===== src/rtl/fifo_ctrl.sv =====
// fifo_ctrl: synchronous FIFO controller in front of a RegFile memory bank.
// Owns the write/read pointers and occupancy count, drives the bank's write/read
// strobes, addresses and write data, and registers the bank read data into a
// one-cycle validated output word.
//
// Parameters:
//   ws    data word width
//   depth number of entries (power of two, >= 2)
//   as    address width, derived from depth
//
// Ports:
//   clk         master clock, rising edge
//   reset       synchronous reset, active-low
//   push / din  enqueue request and data
//   pop         dequeue request
//   dout        registered dequeued word, valid while dout_valid is high
//   dout_valid  one-cycle pulse per accepted pop
//   full/empty  decoded from the registered count
//   count       occupancy, 0..depth
//   rf_wr, rf_addr_wr, rf_data_wr  bank write port (wr, AddrWr, DataIn)
//   rf_rd, rf_addr_rd, rf_data_rd  bank read port (rd, AddrRd, DataOut)
//   overflow/underflow  sticky error flags, only when FIFO_CTRL_ERR_EN is defined
//
// Optional feature macro: FIFO_CTRL_ERR_EN (adds the overflow/underflow flags).

module fifo_ctrl #(
  parameter int unsigned ws    = 4,
  parameter int unsigned depth = 8,
  localparam int unsigned as   = $clog2(depth)
) (
  input  logic          clk,
  input  logic          reset,
  input  logic          push,
  input  logic [ws-1:0] din,
  input  logic          pop,
  output logic [ws-1:0] dout,
  output logic          dout_valid,
  output logic          full,
  output logic          empty,
  output logic [as:0]   count,
  output logic          rf_wr,
  output logic [as-1:0] rf_addr_wr,
  output logic [ws-1:0] rf_data_wr,
  output logic          rf_rd,
  output logic [as-1:0] rf_addr_rd,
  input  logic [ws-1:0] rf_data_rd
`ifdef FIFO_CTRL_ERR_EN
  ,
  output logic          overflow,
  output logic          underflow
`endif
);

  localparam logic [as-1:0] PtrOne   = as'(1);
  localparam logic [as:0]   CntOne   = (as+1)'(1);
  localparam logic [as:0]   CntDepth = (as+1)'(depth);

  logic [as-1:0] wptr_q, wptr_d;
  logic [as-1:0] rptr_q, rptr_d;
  logic [as:0]   count_q, count_d;
  logic [ws-1:0] dout_q, dout_d;
  logic          dout_valid_q, dout_valid_d;
  logic          wr_ok, rd_ok;

  assign full  = (count_q == CntDepth);
  assign empty = (count_q == '0);

  // Gating with reset keeps the bank idle while reset is held, even before the
  // first clearing edge when the state is still unknown.
  assign wr_ok = push && !full && reset;
  assign rd_ok = pop && !empty && reset;

  assign rf_wr      = wr_ok;
  assign rf_addr_wr = wr_ok ? wptr_q : '0;
  assign rf_data_wr = wr_ok ? din : '0;
  assign rf_rd      = rd_ok;
  assign rf_addr_rd = rd_ok ? rptr_q : '0;

  always_comb begin
    wptr_d       = wptr_q;
    rptr_d       = rptr_q;
    count_d      = count_q;
    dout_d       = dout_q;
    dout_valid_d = 1'b0;
    // Pointer width equals log2(depth), so the increment wraps modulo depth.
    if (wr_ok) begin
      wptr_d = wptr_q + PtrOne;
    end
    if (rd_ok) begin
      rptr_d       = rptr_q + PtrOne;
      dout_d       = rf_data_rd;
      dout_valid_d = 1'b1;
    end
    if (wr_ok && !rd_ok) begin
      count_d = count_q + CntOne;
    end else if (rd_ok && !wr_ok) begin
      count_d = count_q - CntOne;
    end
  end

  always_ff @(posedge clk) begin
    if (!reset) begin
      wptr_q       <= '0;
      rptr_q       <= '0;
      count_q      <= '0;
      dout_q       <= '0;
      dout_valid_q <= 1'b0;
    end else begin
      wptr_q       <= wptr_d;
      rptr_q       <= rptr_d;
      count_q      <= count_d;
      dout_q       <= dout_d;
      dout_valid_q <= dout_valid_d;
    end
  end

  assign count      = count_q;
  assign dout       = dout_q;
  assign dout_valid = dout_valid_q;

`ifdef FIFO_CTRL_ERR_EN
  logic overflow_q, underflow_q;

  // A push at full is not an overflow when a pop in the same cycle is accepted.
  always_ff @(posedge clk) begin
    if (!reset) begin
      overflow_q  <= 1'b0;
      underflow_q <= 1'b0;
    end else begin
      if (push && full && !rd_ok) overflow_q <= 1'b1;
      if (pop && empty) underflow_q <= 1'b1;
    end
  end

  assign overflow  = overflow_q;
  assign underflow = underflow_q;
`endif

endmodule


===== config.mk =====
export PLATFORM = ihp-sg13g2
export DESIGN_NAME = fifo_ctrl
export DESIGN_NICKNAME = d
export VERILOG_FILES = /design/src/rtl/fifo_ctrl.sv
export SDC_FILE = /design/constraint.sdc
export NUM_CORES = 1
export LEC_CHECK = 0
export ABC_AREA = 1
export BUFFER_PORTS_ARGS = -buffer_cell sg13g2_buf_2
export CAP_MARGIN = 5
export CELL_PAD_IN_SITES_DETAIL_PLACEMENT = 2
export CELL_PAD_IN_SITES_GLOBAL_PLACEMENT = 2
export CORE_MARGIN = 25
export CORE_UTILIZATION = 26
export CTS_CLUSTER_DIAMETER = 40
export DETAILED_ROUTE_END_ITERATION = 7
export PLACE_DENSITY_LB_ADDON = 0.1
export RECOVER_POWER = 25
export SLEW_MARGIN = 20
export SYNTH_ARGS = -nofsm -noshare
export SYNTH_HDL_FRONTEND = slang
export SYNTH_SLANG_ARGS = --single-unit

===== constraint.sdc =====
create_clock -name clk -period 1.2 [get_ports clk]
set_clock_uncertainty 0.2 [all_clocks]
set_input_delay 0.12 -clock clk [delete_from_list [all_inputs] [get_ports clk]]
set_output_delay 0.12 -clock clk [all_outputs]
set_load 0.05 [all_outputs]

# ---- Word-level counts from Yosys, hierarchy flattened
# Index checks and enable logic that the tools add are counted.
# W data, S select, Z words.
dict set report op_classes {
  mux 6
  add_sub_neg 4
  eq_ne 1
  reduce_logical 12
}
# op n
set op_table {}
lappend op_table {{$mux W4} 3}
lappend op_table {{$add A3 B1 Y3 const B} 2}
lappend op_table {{$logic_and A1 B1 Y1} 6}
lappend op_table {{$mux W3} 2}
lappend op_table {{$add A4 B1 Y4 const B} 1}
lappend op_table {{$eq A4 B4 Y1 const B} 1}
lappend op_table {{$logic_not A1 Y1} 4}
lappend op_table {{$logic_not A4 Y1} 1}
lappend op_table {{$sub A4 B1 Y4 const B} 1}
lappend op_table {{$reduce_bool A2 Y1} 1}
lappend op_table {{$mux W1} 1}
dict set report totals {
  register_bits 15
  out_inout_bits 23
  word_cells 28
  in_bits 12
}

# ---- Logic depth before layout (Yosys ltp)
dict set report logic_depth {
  depth_word 8
  mapped_depth 13
  ltp_nobuf 12
}

# ---- Worst setup path after synthesis
# No wires, ideal clock.
dict set report synth_path {
  path_type {flip-flop to flip-flop}
  from {register count_q[0], in the netlist count[0]}
  to {register rptr_q[1]}
  path_stages_with_launch 10
  t_arrival_ns 1.594
  slack_ns -0.721
  synth_period_minus_slack_ns 1.921
  setup_ns 0.127
  path_cell_list {dfrbpq_1 > nor2_2 > nand2_2 > inv_4 > nor2_2 > inv_1 > buf_2 > nor2b_1 > o21ai_1 > a21oi_1}
}
dict set report synth_between {
  elab_chain_len 4
}
# element line_no
set synth_lines {}
lappend synth_lines {{from (decl)} 60} ;# logic [as:0] count_q, count_d;
lappend synth_lines {{from (signal assigned)} 111} ;# count_q <= count_d;
lappend synth_lines {{$logic_not A4 Y1} 66} ;# assign empty = (count_q == '0);
lappend synth_lines {{via empty} 39} ;# output logic empty,
lappend synth_lines {{$logic_not A1 Y1} 71} ;# assign rd_ok = pop && !empty && reset;
lappend synth_lines {{$logic_and A1 B1 Y1 (2 in series)} 71}
lappend synth_lines {{via rf_rd} 44} ;# output logic rf_rd,
lappend synth_lines {{to (signal assigned)} 110} ;# rptr_q <= rptr_d;
lappend synth_lines {{to (decl)} 59} ;# logic [as-1:0] rptr_q, rptr_d;
# The timed path passes the listed nets, and every way through them passes these cells.
# A chain may end at the register's enable or synchronous reset.

# ---- Worst setup path in the final report
dict set report layout_path {
  from {register count_q[2], in the netlist count[2]}
  to {output port rf_addr_rd[0]}
}
dict set report layout_between {
  elab_chain_len 5
}
# element line_no
set layout_lines {}
lappend layout_lines {{$logic_not A4 Y1} 66}
lappend layout_lines {{$logic_not A1 Y1} 71}
lappend layout_lines {{$logic_and A1 B1 Y1 (2 in series)} 71}
lappend layout_lines {{$mux W3} 77} ;# assign rf_addr_rd = rd_ok ? rptr_q : '0;
lappend layout_lines {{to (decl)} 45} ;# output logic [as-1:0] rf_addr_rd,
# Every way passes these cells.

==> impl_metrics.tcl <==
set metrics [dict create \
    status "finished, violations left" \
    violations "setup timing" \
    finalSetupTns_ns -2.12 \
    synth_cells 110 \
    crit_type "register to primary output" \
    synth_compound_area_frac 0.154 \
    die_area_mm2 0.0161 \
    syn_to_final_growth_pct 73.7 \
    yosys.area_share.simple 0.263 \
    slew_headroom 0.910 \
    wl_metal3_um 1710 \
    max_freq_ghz 0.719 \
    setup_viol 18 \
    taps 0 \
    cp-start-kind "register" \
    worst_path_max_delay_cell "dfrbpq_2" \
    drcViolationCount 0 \
    dp.cells 177 \
    port_buffers 34 \
    top_layer "Metal4" \
    wire_per_inst_um 23.0 \
    hold_depth 4 \
    dp_hpwl_um 3600 \
    grt_pass1_vias 1050 \
    insertion_delay_ns 0.18 \
    place_ws_ns -0.162 \
    root_buffer "buf_4" \
    metal4RoutedLength_um 10 \
    drv_cap 0 \
    power.ir.vdd_worst_v 0.00419 \
    overflow 0 \
    yosysWarnings 1 \
    layout.nets 214 \
    synthesis.area_mm2 0.00154 \
    period_share 1.16 \
    worst_pin_slew_ns 0.226 \
    fillers 403 \
    r2r_end "count[3]" \
    grt_start_max_net_pins 9 \
    end_kind "primary output" \
    critPathMaxStageDelay_ns 0.20 \
    htreeDepth 2 \
    design_area_mm2 0.00268 \
    ys_seq_elements 15 \
    drv_slew 0 \
    arrival_ns 1.07 \
    wl_metal2_um 2940 \
    power_mw 1.67 \
    detail-route-antenna-nets 0 \
    synthMuxAreaShare 0 \
    drive_gt1_frac 0.443 \
    rr_startpoint "count[3]" \
    antenna_cells 0 \
    start_util 0.268 \
    cts.clk_slew.worst_paths_ns 0.04 \
    finalNonFillerCells 203 \
    synth_comb_area_leader "simple AND/OR/NAND/NOR gates" \
    hp-class "input port to register" \
    rrSetupSlack_ns -0.18 \
    setup_slack_ns -0.192 \
    io_pins 35 \
    cp_data_required_time_ns 0.88 \
    clockBufferDepth 2 \
    drv_fanout 0 \
    hold_violations 0 \
    yosysTopAreaCell "dfrbpq_1" \
    clock-sinks 15 \
    hold_path.startpoint "reset" \
    crit_chain "nor2_2, nand2_2, inv_4, nor2_2, buf_2, inv_4, buf_16, nor2b_2, buf_8" \
    dieHeight_um 127 \
    routed_wl_um 4670 \
    synth_cell_types 19 \
    routed-via-count 949 \
    min_to "wptr_q[2]" \
    drtIter0Drc 28 \
    rows 20 \
    r2r.worst_path.cells 12 \
    rsz0062_at_grt "yes" \
    fp.coreArea_mm2 0.00577 \
    avgSynthCellArea_um2 14.0 \
    synthFlopType "dfrbpq_1" \
    antenna_found_initial 0 \
    place_area_mm2 0.00215 \
    power_density_mw_per_mm2 622 \
    first_pass_iters 4 \
    vias_per_cell 4.67 \
    layout_min_cycle_time_ns 1.39 \
    cts_buffers 5 \
    track_usage 0.0400 \
    synthTopCellsByArea "dfrbpq_1, o21ai_1, inv_1" \
    total_leakage_power_nw 206 \
    ys_seq_area_frac 0.476 \
    cts_tree "done" \
    gp_congestion 0.492 \
    die_w_um 127 \
    synth-xor-area-share 0.00940 \
    cp_max_fo 4 \
    synth_top_area_share 0.476 \
    grt_pass1_wl_um 6960 \
]
==> layout make-up <==
class	instances	area, µm²	area share
clock buffers	7	87.1	0.0325
clock inverters	1	5.44	0.00203
inverters	19	120	0.0447
multi-input cells	72	742	0.277
flip-flops and latches	15	742	0.277
tie cells	15	109	0.0406
repair buffers	74	876	0.327
==> Yosys cell counts (2+ instances only) <==
library cell   n
o21ai_1       14
inv_1         16
nand2_2        5
a21oi_2        2
nand2_1        8
nor2_2         6
nand3_1        7
nor2b_1        9
dfrbpq_1      15
inv_2          2
nor2_1         9
nor3_1         2
a21oi_1        9
==> how the worst max path moves through the flow <==
stage | from | end | slack (ns)
2_1_floorplan | count[0] | rptr_q[1] | -0.37
3_3_place_gp | count[1] | count[2] | -0.11
3_5_place_dp | count[3] | count[2] | -0.16
4_1_cts | count[3] | rf_addr_rd[0] | -0.14
5_1_grt | count[3] | count[3] | -0.28
6_report | count[2] | rf_addr_rd[0] | -0.19
==> logic make-up (layout without fill, tap and decap cells) <==
kind of cell | after synthesis | in the layout
DFF | 15 | 15
buffers and inverters | 22 | 101
other | 1 | 15
AOI/OAI and AO/OA | 25 | 25
xor gates and xnor gates | 1 | 1
and+or+nand+nor | 46 | 46
==> per-stage QoR <==
stage	utilization	hold slack (ns)
CTS	0.442	0.0255
detailed placement	0.373	0.0916
floorplan	-	0.0230
global placement	0.373	0.0814
global route	0.465	0.0391
finish	0.465	0.0292
==> routing by layer <==
layer,up-vias,GRT usage
Metal1,527,-
Metal4,0,0
Metal3,2,0.0553
Metal5,-,0
Metal2,420,0.111
==> state kept, by name, summed over array words and instances, names as in the netlist <==
signal,flops
rptr_q,3
count,4
dout,4
wptr_q,3
dout_valid,1
==> worst max-delay path, delay by kind of cell, from the launching register on <==
family,cells,cell delay (ns)
buffers and inverters,5,0.40
DFF,1,0.20
and+or+nand+nor,4,0.29
==> what timing repair did <==
item / in CTS / in global routing
pin swaps: 7 / 9
hold buffers: 5 / 0
setup endpoints to repair: 23 / 25
setup buffers: 13 / 8
resized for setup: 26 / 21
hold endpoints to repair: 5 / 0
==> cells in the final DEF, fill, tap and decap left out, types with 2 or more instances in the layout <==
cell / count
a21oi_2: 4
buf_8: 7
buf_4: 13
dfrbpq_1: 11
buf_1: 29
dfrbpq_2: 4
nor2_2: 12
nand2_1: 4
nand3_1: 7
inv_4: 2
nand2_2: 9
tiehi: 15
nor2b_2: 8
o21ai_1: 14
a21oi_1: 7
inv_2: 3
inv_1: 15
buf_16: 2
buf_2: 25
dlygate4sd3_1: 5
nor2_1: 3
==> power by group <==
| part | switching [mW] | internal, mW | total [mW] |
|---|---|---|---|
| sequential | 0.0235 | 0.748 | 0.771 |
| clock | 0.134 | 0.174 | 0.308 |
| combinational | 0.345 | 0.244 | 0.588 |
| total | 0.502 | 1.17 | 1.67 |
(Power assumes the default switching activity.)
